### config.mk
export PLATFORM = ihp-sg13g2
export DESIGN_NAME = spi_rx_flat
export DESIGN_NICKNAME = d
export VERILOG_FILES = /design/src/rtl/spi_rx_pkg.sv /design/src/rtl/spi_rx_if.sv /design/src/rtl/spi_rx_sync.sv /design/src/rtl/spi_rx.sv /design/src/flat_wrapper.sv
export SDC_FILE = /design/constraint.sdc
export NUM_CORES = 1
export LEC_CHECK = 0
export BUFFER_PORTS_ARGS = -buffer_cell sg13g2_buf_2
export CORE_MARGIN = 24
export CORE_UTILIZATION = 45
export CTS_BUF_LIST = sg13g2_buf_2
export CTS_CLUSTER_SIZE = 6
export DETAILED_ROUTE_END_ITERATION = 12
export PLACE_DENSITY = 0.67
export SETUP_SLACK_MARGIN = 0.1
export SYNTH_ARGS = -nofsm -noshare
export SYNTH_HDL_FRONTEND = slang
export SYNTH_SLANG_ARGS = --single-unit
export TNS_END_PERCENT = 1
### constraint.sdc
create_clock -name clk -period 3.68 [get_ports clk]
set_input_delay 0.368 -clock clk [delete_from_list [all_inputs] [get_ports clk]]
set_output_delay 0.368 -clock clk [all_outputs]
set_load 0.005 [all_outputs]
### src/rtl/spi_rx_pkg.sv
`default_nettype none
// ============================================================================
//  Module      : spi_pkg
//  Description : Shared constants and FSM encoding for the SPI receiver
//                (default word width, FIFO depth, receiver states).
//  Revision    : 1.0 - initial release
// ============================================================================
package spi_pkg;

    localparam int c_WORD_W_DEFAULT = 16;
    localparam int c_FIFO_DEPTH     = 4;
    localparam int c_FIFO_PTR_W     = $clog2(c_FIFO_DEPTH);

    typedef enum logic [0:0] {
        ST_IDLE  = 1'b0,
        ST_SHIFT = 1'b1
    } state_t;

endpackage
`default_nettype wire

### src/rtl/spi_rx_if.sv
`default_nettype none
// ============================================================================
//  Module      : spi_rx_if
//  Description : SPI receiver bus bundle. Carries the raw SPI pins and the
//                received-word valid/ready stream plus error pulses.
//                slave  : receiver side (spi_rx)
//                master : transmitter / consumer side
//  Revision    : 1.0 - initial release
// ============================================================================
interface spi_rx_if
    import spi_pkg::*;
#(
    parameter int WORD_W = c_WORD_W_DEFAULT
) ();

    logic              SPI_CLK;
    logic              SPI_MOSI;
    logic              SPI_CS_N;
    logic [WORD_W-1:0] word_data;
    logic              word_valid;
    logic              word_ready;
    logic              overrun;
    logic              frame_err;

    modport slave (
        input  SPI_CLK, SPI_MOSI, SPI_CS_N, word_ready,
        output word_data, word_valid, overrun, frame_err
    );

    modport master (
        output SPI_CLK, SPI_MOSI, SPI_CS_N, word_ready,
        input  word_data, word_valid, overrun, frame_err
    );

endinterface
`default_nettype wire

### src/rtl/spi_rx_sync.sv
`default_nettype none
// ============================================================================
//  Module      : spi_rx_sync
//  Description : Multi-flop synchronizer for one asynchronous input bit.
//                Reset loads every stage with RST_VAL so the idle level of
//                the SPI line is seen while the chain refills.
//  Ports       : clk, reset (async, active-high), i_d (async in),
//                o_q (synchronized out)
//  Revision    : 1.0 - initial release
// ============================================================================
module spi_rx_sync #(
    parameter int   SYNC_STAGES = 2,
    parameter logic RST_VAL     = 1'b1
) (
    input  logic clk,
    input  logic reset,
    input  logic i_d,
    output logic o_q
);

    logic [SYNC_STAGES-1:0] r_sync;

    generate
        if (SYNC_STAGES == 1) begin : g_single
            always_ff @(posedge clk or posedge reset) begin
                if (reset) r_sync <= RST_VAL;
                else       r_sync <= i_d;
            end
        end else begin : g_chain
            always_ff @(posedge clk or posedge reset) begin
                if (reset) r_sync <= {SYNC_STAGES{RST_VAL}};
                else       r_sync <= {r_sync[SYNC_STAGES-2:0], i_d};
            end
        end
    endgenerate

    assign o_q = r_sync[SYNC_STAGES-1];

endmodule
`default_nettype wire

### src/rtl/spi_rx.sv
`default_nettype none
// ============================================================================
//  Module      : spi_rx
//  Description : SPI mode-0 slave receiver, oversampled by clk. SPI pins are
//                synchronized, SPI_CLK rising edges sample MOSI (MSB first)
//                into a WORD_W shift register; completed words go out on a
//                valid/ready stream.
//  Ports       : clk, reset (async, active-high), bus (spi_rx_if.slave)
//  Config      : SPI_RX_FIFO_EN defined   -> 4-deep output FIFO, a word
//                                            arriving when full is dropped
//                SPI_RX_FIFO_EN undefined -> single output register, a word
//                                            arriving while unaccepted
//                                            overwrites it
//  Revision    : 1.0 - initial release
// ============================================================================
module spi_rx
    import spi_pkg::*;
#(
    parameter int WORD_W      = c_WORD_W_DEFAULT,
    parameter int SYNC_STAGES = 2
) (
    input  logic     clk,
    input  logic     reset,
    spi_rx_if.slave  bus
);

    localparam int                 c_CNT_W    = $clog2(WORD_W + 1);
    localparam logic [c_CNT_W-1:0] c_CNT_FULL = c_CNT_W'(WORD_W);

    // ---------------------------------------------------------------- sync
    logic w_sclk;
    logic w_mosi;
    logic w_cs_n;

    spi_rx_sync #(.SYNC_STAGES(SYNC_STAGES), .RST_VAL(1'b1)) u_sync_sclk (
        .clk(clk), .reset(reset), .i_d(bus.SPI_CLK), .o_q(w_sclk)
    );
    spi_rx_sync #(.SYNC_STAGES(SYNC_STAGES), .RST_VAL(1'b1)) u_sync_mosi (
        .clk(clk), .reset(reset), .i_d(bus.SPI_MOSI), .o_q(w_mosi)
    );
    spi_rx_sync #(.SYNC_STAGES(SYNC_STAGES), .RST_VAL(1'b1)) u_sync_cs_n (
        .clk(clk), .reset(reset), .i_d(bus.SPI_CS_N), .o_q(w_cs_n)
    );

    logic r_sclk_dly;
    logic w_sclk_rise;

    always_ff @(posedge clk or posedge reset) begin
        if (reset) r_sclk_dly <= 1'b1;
        else       r_sclk_dly <= w_sclk;
    end

    assign w_sclk_rise = w_sclk & ~r_sclk_dly;

    // ----------------------------------------------------------------- FSM
    state_t              r_state;
    state_t              w_state_nxt;
    logic                w_clear;
    logic                w_shift_en;
    logic                w_frame_err_nxt;
    logic [c_CNT_W-1:0]  r_cnt;
    logic [WORD_W-1:0]   r_shift;
    logic                w_word_done;
    logic                r_frame_err;
    logic                r_overrun;

    // The counter sits at WORD_W for exactly one cycle; that cycle is the
    // hand-off of the finished word to the output stage.
    assign w_word_done = (r_cnt == c_CNT_FULL);

    always_ff @(posedge clk or posedge reset) begin
        if (reset) r_state <= ST_IDLE;
        else       r_state <= w_state_nxt;
    end

    always_comb begin
        w_state_nxt     = r_state;
        w_clear         = 1'b0;
        w_shift_en      = 1'b0;
        w_frame_err_nxt = 1'b0;
        case (r_state)
            ST_IDLE: begin
                if (!w_cs_n) begin
                    w_state_nxt = ST_SHIFT;
                    w_clear     = 1'b1;
                end
            end
            ST_SHIFT: begin
                if (w_cs_n) begin
                    w_state_nxt = ST_IDLE;
                    w_clear     = 1'b1;
                    // A word finishing in this very cycle is still delivered,
                    // so it does not count as a truncated frame.
                    w_frame_err_nxt = (r_cnt != '0) && !w_word_done;
                end else begin
                    w_shift_en = w_sclk_rise;
                end
            end
            default: w_state_nxt = ST_IDLE;
        endcase
    end

    // ------------------------------------------------------------ datapath
    // A shift cannot coincide with w_word_done: SPI_CLK rises are at least
    // four clk cycles apart, the done cycle follows a rise by one.
    always_ff @(posedge clk or posedge reset) begin
        if (reset) begin
            r_cnt   <= '0;
            r_shift <= '0;
        end else if (w_clear) begin
            r_cnt   <= '0;
            r_shift <= '0;
        end else if (w_word_done) begin
            r_cnt   <= '0;
        end else if (w_shift_en) begin
            r_shift <= {r_shift[WORD_W-2:0], w_mosi};
            r_cnt   <= r_cnt + 1'b1;
        end
    end

    always_ff @(posedge clk or posedge reset) begin
        if (reset) r_frame_err <= 1'b0;
        else       r_frame_err <= w_frame_err_nxt;
    end

    // -------------------------------------------------------- output stage
`ifdef SPI_RX_FIFO_EN
    localparam logic [c_FIFO_PTR_W:0] c_FIFO_FULL = (c_FIFO_PTR_W + 1)'(c_FIFO_DEPTH);

    logic [WORD_W-1:0]       r_mem [c_FIFO_DEPTH];
    logic [c_FIFO_PTR_W-1:0] r_wr_ptr;
    logic [c_FIFO_PTR_W-1:0] r_rd_ptr;
    logic [c_FIFO_PTR_W:0]   r_count;
    logic                    w_full;
    logic                    w_pop;
    logic                    w_push_ok;

    assign w_full    = (r_count == c_FIFO_FULL);
    assign w_pop     = (r_count != '0) & bus.word_ready;
    // A pop in the same cycle frees the slot, so a full FIFO still accepts.
    assign w_push_ok = w_word_done & (!w_full | w_pop);

    always_ff @(posedge clk or posedge reset) begin
        if (reset) begin
            for (int i = 0; i < c_FIFO_DEPTH; i++) r_mem[i] <= '0;
            r_wr_ptr  <= '0;
            r_rd_ptr  <= '0;
            r_count   <= '0;
            r_overrun <= 1'b0;
        end else begin
            r_overrun <= w_word_done & w_full & !w_pop;
            if (w_push_ok) begin
                r_mem[r_wr_ptr] <= r_shift;
                r_wr_ptr        <= r_wr_ptr + 1'b1;
            end
            if (w_pop) r_rd_ptr <= r_rd_ptr + 1'b1;
            case ({w_push_ok, w_pop})
                2'b10:   r_count <= r_count + 1'b1;
                2'b01:   r_count <= r_count - 1'b1;
                default: r_count <= r_count;
            endcase
        end
    end

    assign bus.word_data  = r_mem[r_rd_ptr];
    assign bus.word_valid = (r_count != '0);
`else
    logic [WORD_W-1:0] r_word;
    logic              r_valid;

    always_ff @(posedge clk or posedge reset) begin
        if (reset) begin
            r_word    <= '0;
            r_valid   <= 1'b0;
            r_overrun <= 1'b0;
        end else begin
            r_overrun <= w_word_done & r_valid & ~bus.word_ready;
            if (w_word_done) begin
                // Covers the accept-and-refill cycle too: no valid gap.
                r_word  <= r_shift;
                r_valid <= 1'b1;
            end else if (r_valid & bus.word_ready) begin
                r_valid <= 1'b0;
            end
        end
    end

    assign bus.word_data  = r_word;
    assign bus.word_valid = r_valid;
`endif

    assign bus.overrun   = r_overrun;
    assign bus.frame_err = r_frame_err;

endmodule
`default_nettype wire

### src/flat_wrapper.sv
// flat-port wrapper written by rule: the top's interface ports become plain ports
module spi_rx_flat import spi_pkg::*;
#(
    parameter int WORD_W      = c_WORD_W_DEFAULT,
    parameter int SYNC_STAGES = 2
)
  (clk, reset, bus_SPI_CLK, bus_SPI_MOSI, bus_SPI_CS_N, bus_word_ready, bus_word_data, bus_word_valid, bus_overrun, bus_frame_err);
  spi_rx_if #(.WORD_W(WORD_W)) bus_i ();
  input  logic clk;
  input  logic reset;
  input wire logic [$bits(bus_i.SPI_CLK)-1:0] bus_SPI_CLK;
  input wire logic [$bits(bus_i.SPI_MOSI)-1:0] bus_SPI_MOSI;
  input wire logic [$bits(bus_i.SPI_CS_N)-1:0] bus_SPI_CS_N;
  input wire logic [$bits(bus_i.word_ready)-1:0] bus_word_ready;
  output wire logic [$bits(bus_i.word_data)-1:0] bus_word_data;
  output wire logic [$bits(bus_i.word_valid)-1:0] bus_word_valid;
  output wire logic [$bits(bus_i.overrun)-1:0] bus_overrun;
  output wire logic [$bits(bus_i.frame_err)-1:0] bus_frame_err;
  assign bus_i.SPI_CLK = bus_SPI_CLK;
  assign bus_i.SPI_MOSI = bus_SPI_MOSI;
  assign bus_i.SPI_CS_N = bus_SPI_CS_N;
  assign bus_i.word_ready = bus_word_ready;
  assign bus_word_data = bus_i.word_data;
  assign bus_word_valid = bus_i.word_valid;
  assign bus_overrun = bus_i.overrun;
  assign bus_frame_err = bus_i.frame_err;
  spi_rx #(.WORD_W(WORD_W), .SYNC_STAGES(SYNC_STAGES)) u_core (.clk(clk), .reset(reset), .bus(bus_i));
endmodule
* After elaboration in Yosys (flattened, before gate mapping)
Cells that the tools add are included.
** Word-level totals
- Bits in registers :: 48
- Bits of input ports :: 6
- Output and inout port bits :: 19
** Operators by class
- Add/sub/neg operators :: 1
- Eq/ne operators :: 2
- Multiplexer cells :: 15
- Bitwise gates (word level) :: 7
- Reduce and logical (&&, ||, !) cells :: 7
** Operators by type and width (number)
- two-way mux 16 bit :: 3
- two-way mux 5 bit :: 3
- two-way mux 1 bit :: 8
- adder 5 x 1 -> 5 bit, second input constant :: 1
- equality test 5 bit, second input constant :: 1
- nonzero test 5 bit :: 1
- AND 1 bit :: 4
- nonzero test 2 bit :: 2
- inverter 1 bit :: 3
- nonzero test 3 bit :: 1
- inequality test 2 x 1 -> 1 bit, second input constant :: 1
- case mux 1 bit (2 select lines) :: 1
- AND reduction 2 bit :: 1
- logical AND 1 bit :: 1
- logical NOT 1 bit :: 1

* Logic depth before layout (Yosys ltp)
Gate-level depths: netlist (run 1).
- Depth after elaboration :: 7
- Depth in mapped cells :: 7
- Gate-level depth less buffers :: 4

* Modules after synthesis
A second synthesis (run 1) with hierarchy kept.
** Unflattened totals
- Cell total of the unflattened synthesis :: 150
- Area total of the unflattened synthesis :: 3556.1 sq um
** Modules (own cells, without submodules)
- spi_rx :: times used 1, cells each 135, area each 3196.9 sq um, seq. area each 2057.5 sq um
- spi_rx_sync :: times used 3, cells each 5, area each 119.8 sq um, seq. area each 98.0 sq um

* Worst setup path after synthesis (run 1)
OpenSTA, ideal clock, no wires.
- Kind :: register to register
- From :: register u_core.r_cnt[0]
- To :: register u_core.r_shift[15]
- Setup time :: 0.127 ns
- Data arrival time :: 0.852 ns
- Required time :: 3.553 ns
- Slack :: 2.701 ns
- Stages on the path, launching flop included :: 8
- Path buffers :: 3
- Period minus slack after synthesis :: 0.979 ns
- Path through :: dfrbpq_1 nor4_2 nand2_2 buf_8 and2_1 buf_4 buf_8 o21ai_1
** On the way
- Longest elaborated chain between the ends :: 3
** Ends and longest elaborated chain
- start: declaration :: RTL line spi_rx.sv:61 : logic [c_CNT_W-1:0] r_cnt;
- start signal: assignment :: RTL line spi_rx.sv:117 : r_cnt <= r_cnt + 1'b1;
- equality test 5 bit :: RTL line spi_rx.sv:69 : assign w_word_done = (r_cnt == c_CNT_FULL);
- inequality test 2 x 1 -> 1 bit (no line)
- AND reduction 2 bit (no line)
- end signal: assignment :: RTL line spi_rx.sv:116 : r_shift <= {r_shift[WORD_W-2:0], w_mosi};
- end: declaration :: RTL line spi_rx.sv:62 : logic [WORD_W-1:0] r_shift;
Every way passes these cells.
A chain may end at the register's enable or synchronous reset.

* Worst setup path in the final report (run 1)
- From :: register u_core.r_cnt[0]
- To :: register u_core.r_word[13], in the netlist u_core.bus.word_data[13]
** On the way
- Longest elaborated chain between the ends :: 1
** Ends and longest elaborated chain
- equality test 5 bit :: RTL line spi_rx.sv:69
- end signal: assignment :: RTL line spi_rx.sv:180 : r_word <= r_shift;
- end: declaration :: RTL line spi_rx.sv:168 : logic [WORD_W-1:0] r_word;
Every way passes these cells.

==> results of run 1 <==
-- cells by family (layout without fill, tap and decap cells) --
kind of cell | after synthesis | after routing | synth area share (%)
xor+xnor | 5 | 5 | 2.07
mux | 16 | 16 | 8.29
compound gates | 17 | 17 | 4.41
buf+inv | 15 | 56 | 4.15
simple gates | 54 | 54 | 13.9
flops | 48 | 48 | 67.2
-- worst paths after layout --
path / startpoint / cells after the start / to / slack, ps
setup / recovery: u_core.r_cnt[0]$_DFFE_PP0P_ / 6 / u_core.bus.word_data[13]$_DFFE_PP0P_ / 2330
hold / removal: u_core.u_sync_cs_n.r_sync[0]$_DFF_PP1_ / 0 / u_core.u_sync_cs_n.r_sync[1]$_DFF_PP1_ / 200
setup reg to reg: u_core.r_cnt[0]$_DFFE_PP0P_ / 6 / u_core.bus.word_data[13]$_DFFE_PP0P_ / 2330
hold reg to reg: u_core.u_sync_cs_n.r_sync[0]$_DFF_PP1_ / 0 / u_core.u_sync_cs_n.r_sync[1]$_DFF_PP1_ / 200
max in group asynchronous: reset / 4 / u_core.bus.word_data[6]$_DFFE_PP0P_ / 2700
min in group asynchronous: reset / 2 / u_core.u_sync_sclk.r_sync[0]$_DFF_PP1_ / 450
-- report_power, final --
part	switching, mW	internal [mW]	total, mW
clock	0.0996	0.0484	0.148
combinational	0.0146	0.00610	0.0207
sequential	0.00210	0.702	0.704
-- metal layers --
layer | vias to the layer above | global-route usage (%) | wire (um)
Metal1 | 649 | - | -
Metal4 | 0 | 0 | 7
Metal5 | - | 0 | 0
Metal2 | 497 | 9.10 | 2510
Metal3 | 2 | 6.63 | 2250
-- synthesized netlist by cell type (all sizes together) --
| library cell | count |
|---|---|
| and2 | 4 |
| and3 | 2 |
| buf | 9 |
| dfrbpq | 48 |
| inv | 6 |
| mux2 | 16 |
| nand2 | 19 |
| nand2b | 2 |
| nand3 | 18 |
| nand3b | 1 |
| nand4 | 1 |
| nor2 | 2 |
| nor2b | 1 |
| nor3 | 2 |
| nor4 | 2 |
| o21ai | 17 |
| xnor2 | 3 |
| xor2 | 2 |
-- state kept, by name (all words and copies together) (netlist names) --
register and count:
u_core.u_sync_mosi.r_sync 2, u_core.r_state 1, u_core.bus.word_data 16, u_core.u_sync_cs_n.r_sync 2, u_core.bus.word_valid 1, u_core.r_cnt 5
u_core.bus.frame_err 1, u_core.bus.overrun 1, u_core.u_sync_sclk.r_sync 2, u_core.r_shift 16, u_core.r_sclk_dly 1
-- cell type report --
cell class                 instances  area [um2]  area share [%]
timing repair buffer              41         341            8.95
inverter                           6        32.7           0.857
clock buffer                       9        81.6            2.14
multi-input combinational         92        1000            26.3
sequential                        48        2350            61.7
-- stage by stage --
step                area (um2)  cells  utilization (%)  hold slack [ps]
CTS                       3810    196             52.2              198
finish                    3810    196             52.2              201
floorplan                 3500    155                -              184
global placement          3730    187             51.0              185
detailed placement        3730    187             51.0              184
global route              3810    196             52.2              167
==> reports/metrics.cfg, run 1 <==
[outcome]
status=finished clean

[clocking]
htree_num_levels=3
cts_tree=built
cts_hold_buffers=0
clk_root_buffer_cell=buf_2
cts_buffers=9
cts.clk_slew.worst_paths_ps=70
cts.repair.resized=0
clock_latency_ps=250
postCtsSetupBuffers=0
clockBufferDepth=2
cts.sinks=48

[floorplan]
num_rows=22
start_util_pct=47.9
core-area_um2=7300
taps=0
die_x_um=136
die_area_um2=18500
die_h_um=136
io_pins=25

[critical_path]
path_cells=nor4_2 -> nand2_2 -> buf_1 -> buf_1 -> buf_1 -> mux2_1
cp.arrival_ps=1490
path_delay_family=buffers and inverters
worstSetupEndpointType=flip-flop
worst_path_max_delay_cell=dfrbpq_1
cpPeakStageDelay_ps=240
start_kind=flip-flop
crit_path_max_fanout=8
path_class=reg2reg
cp.buffers_inverters=3
crit_top_cell=buf_1
crit_required_ps=3820

[logic_synthesis]
avgSynthCellArea_um2=22.6
synth_area_um2=3500
ys_ff_latch=48
synth_cell_types=23
syn_nets=161
ys_seq_area_share_pct=67.2
yosysWarnings=1
synth_top_area_share_pct=67.2
synth.area.top_cells=dfrbpq_1 (67%), mux2_1 (8.3%), nand3_1 (4.7%), o21ai_1 (4.4%), nand2_1 (3.7%)
syn_inst=155
yosys.area.top_type=dfrbpq_1

[cells_and_area]
fill_cells=398
nets=204
drive_gt1_share_pct=18.4
mostFrequentLayoutCell=dfrbpq_1
syn_to_final_growth_pct=8.86
antenna-diode-count=0
final_cell_mix=dfrbpq_1 (48), buf_2 (33), nand2_1 (18), nand3_1 (18)

[global_route]
grt_overflow_total=0
grt_pass1_vias=1273
grt.total_usage_pct=3.86
grt_pass1_wl_um=7680
antenna_found_initial=0
grt_max_degree=9

[routing]
drc=0
finalWirelength_um=4770
ant_nets=0
via_per_inst=5.86
drt_first_pass_iters=4
post_drt_wl_per_cell_um=24.3
initialDrtViolationCount=56
vias=1148

[sta]
finClkSkew_ps=5.11
setup-tns-final_ps=0
fmax_ghz=0.741
drv_fanout=0
finalCritPeriodShare_pct=36.7
drv_slew=0
rsz0062_at_grt=no
final_hold_viol_count=0
setup_viol_count_final=0
worst_slack_ps=2330
finalCriticalPeriod_ps=1350
max_slew_margin_pct=88.5
worstMarginPinSlew_ps=289

[pwr]
p_per_area_nw_per_um2=229
p_leak_nw=237
total_power_mw=0.873
vdd_ir_drop_max_v=0.00124

[placed_design]
gp_congestion=0.472
place_hpwl_um=3530
portBuffers=24
dp_slack_ps=2380

[min_path]
hold_path_class=reg2reg

[flow_run]
cap_violations=0

Power figures use the tool's default switching activity.
==> run 2: changes to the inputs <==
Clock period 3.68 ns to 1.3 ns, I/O delays scaled along.
==> run 2 against run 1 <==
  * Worst setup slack worse by 2100 ps
  * Sequential share of layout area is 2.1 points lower
  * Global-route usage is 0.11 points higher
  * Final cell count is 6.1% higher
  * Power grew to 2.8 times the previous value
  * Non-clock buffer count is 12 higher
  * Via count is 7.5% higher
  * Clock skew is 3.3 ps higher
  * Largest cell class unchanged
==> reports/metrics.cfg, run 2 (synthesis results as in run 1) <==
[outcome]
status=finished clean

[min_path]
holdPathStages=3
hold_path_class=in2reg
hold_start=bus_word_ready
whs_endpoint=u_core.bus.overrun$_DFF_PP0_

[floorplan]
start_util_pct=47.9
core-area_um2=7300
taps=0
die_h_um=136
die_x_um=136
num_rows=22
die_area_um2=18500
io_pins=25

[routing]
drt_first_pass_iters=4
dr_wl_metal3_um=2210
vias=1234
route.layer.metal2.wl_um=2780
post_drt_wl_per_cell_um=24.4
finalWirelength_um=5080
ant_nets=0
dr_wl_metal4_um=85
drc=0
initialDrtViolationCount=63
via_per_inst=5.93

[critical_path]
r2r_slack_ps=240
path_cells=xnor2_1 -> buf_1 -> nand2_1 -> o21ai_1
r2r_start=u_core.u_sync_cs_n.r_sync[1]$_DFF_PP1_
path_class=reg2reg
worst_path_max_delay_cell=xnor2_1
worstSetupEndpointType=flip-flop
path_delay_family=XOR/XNOR gates
start_kind=flip-flop
r2r-end=u_core.r_shift[12]$_DFFE_PP0P_
cp.arrival_ps=1170
crit_path_max_fanout=8
reg2reg_depth=4
cp.buffers_inverters=1
crit_required_ps=1410
worstSetupPathDepth=4
cpPeakStageDelay_ps=260

[cells_and_area]
multi_input_area_um2=1000
mostFrequentLayoutCell=dfrbpq_1
fin_area_um2=3940
final_cell_mix=dfrbpq_1 (48), buf_2 (35), buf_1 (23)
syn_to_final_growth_pct=12.7
antenna-diode-count=0
drive_gt1_share_pct=18.8
nets=216
fill_cells=387
ff_latch_area_um2=2350

[placed_design]
place_hpwl_um=3860
dpl-instance-area_um2=3780
portBuffers=24
gp_congestion=0.465

[pwr]
p_per_area_nw_per_um2=628
clockPowerShare_pct=16.7
vdd_ir_drop_max_v=0.00476
total_power_mw=2.48
power_frac_seq_pct=80.4
p_leak_nw=232
internal_power_mw=2.15
comb_power_share_pct=2.9
swShare_pct=13.2
p_sw_mw=0.326

[sta]
finClkSkew_ps=8.42
setup_viol_count_final=0
drv_slew=0
final_hold_viol_count=0
max_slew_margin_pct=88.8
worstMarginPinSlew_ps=281
finalCriticalPeriod_ps=1060
rsz0062_at_grt=no
setup-tns-final_ps=0
drv_fanout=0
finalCritPeriodShare_pct=81.3
fmax_ghz=0.947

[clocking]
cts_buffers=9
htree_num_levels=3
clock_latency_ps=250
clockBufferDepth=2
cts.clk_slew.worst_paths_ps=60
clk_root_buffer_cell=buf_2
cts.repair.resized=0
cts_tree=built
cts.sinks=48

[global_route]
antenna_found_initial=0
grt_pass1_vias=1269
grt_overflow_total=0
grt_max_degree=9
grt.total_usage_pct=3.98
grt_pass1_wl_um=8020

[flow_run]
cap_violations=0

==> run 2: timing repair <==
item	in CTS	in global routing
endpoints found under the hold margin	3	0
endpoints found under the setup margin	0	2
hold buffers	3	0
setup buffers	0	5
==> run 2: layout make-up <==
cell class / count / share of cell area [%]
Inverter: 6 / 0.828
Timing Repair Buffer: 53 / 12.1
Sequential cell: 48 / 59.6
Clock buffer: 9 / 2.07
Multi-Input combinational cell: 92 / 25.4
==> run 2: routing by layer <==
metal,vias up,part of all wire (%),GRT usage (%)
Metal5,-,0,0
Metal4,0,1.7,0
Metal3,19,44,6.05
Metal2,545,55,10.4
Metal1,670,-,-
==> run 2: worst reg2reg max path, delay by kind of cell (launching register included) <==
| kind | cells | stage delay, ps |
|---|---|---|
| AO/OA/AOI/OAI | 1 | 100 |
| XOR/XNOR | 1 | 260 |
| buffers and inverters | 1 | 240 |
| flip-flops | 1 | 240 |
| AND/OR/NAND/NOR | 1 | 90 |
==> run 2: worst max-delay path by stage <==
stage	endpoint	slack, ps	start
6_report	u_core.r_shift[12]$_DFFE_PP0P_	240	u_core.u_sync_cs_n.r_sync[1]$_DFF_PP1_
5_1_grt	u_core.r_shift[11]$_DFFE_PP0P_	110	u_core.u_sync_cs_n.r_sync[1]$_DFF_PP1_
4_1_cts	u_core.r_shift[12]$_DFFE_PP0P_	210	u_core.r_cnt[0]$_DFFE_PP0P_
3_5_place_dp	u_core.r_shift[8]$_DFFE_PP0P_	250	u_core.r_cnt[0]$_DFFE_PP0P_
3_3_place_gp	u_core.r_shift[11]$_DFFE_PP0P_	290	u_core.u_sync_cs_n.r_sync[1]$_DFF_PP1_
2_1_floorplan	u_core.bus.frame_err$_DFF_PP0_	120	reset
==> run 2: power by group through the flow <==
stage / Clock [mW] / Combinational (mW) / Sequential, mW
finish: 0.413 / 0.0710 / 1.99
global route: 0.467 / 0.0783 / 1.99
CTS: 0.427 / 0.0705 / 1.99
detailed placement: 0 / 0.0650 / 2.03
global placement: 0 / 0.0627 / 2.03
floorplan: 0 / 0.0402 / 2.03
==> run 2: metrics by stage <==
stage / hold slack [ps] / instances / setup WS, ps / util [%]
final: 68.5 / 208 / 244 / 54.0
after global routing: 53.2 / 208 / 106 / 54.0
after global placement: 185 / 191 / 293 / 51.7
after floorplan: 181 / 155 / 123 / -
after CTS: 62.0 / 203 / 212 / 53.5
after detailed placement: 184 / 191 / 248 / 51.7
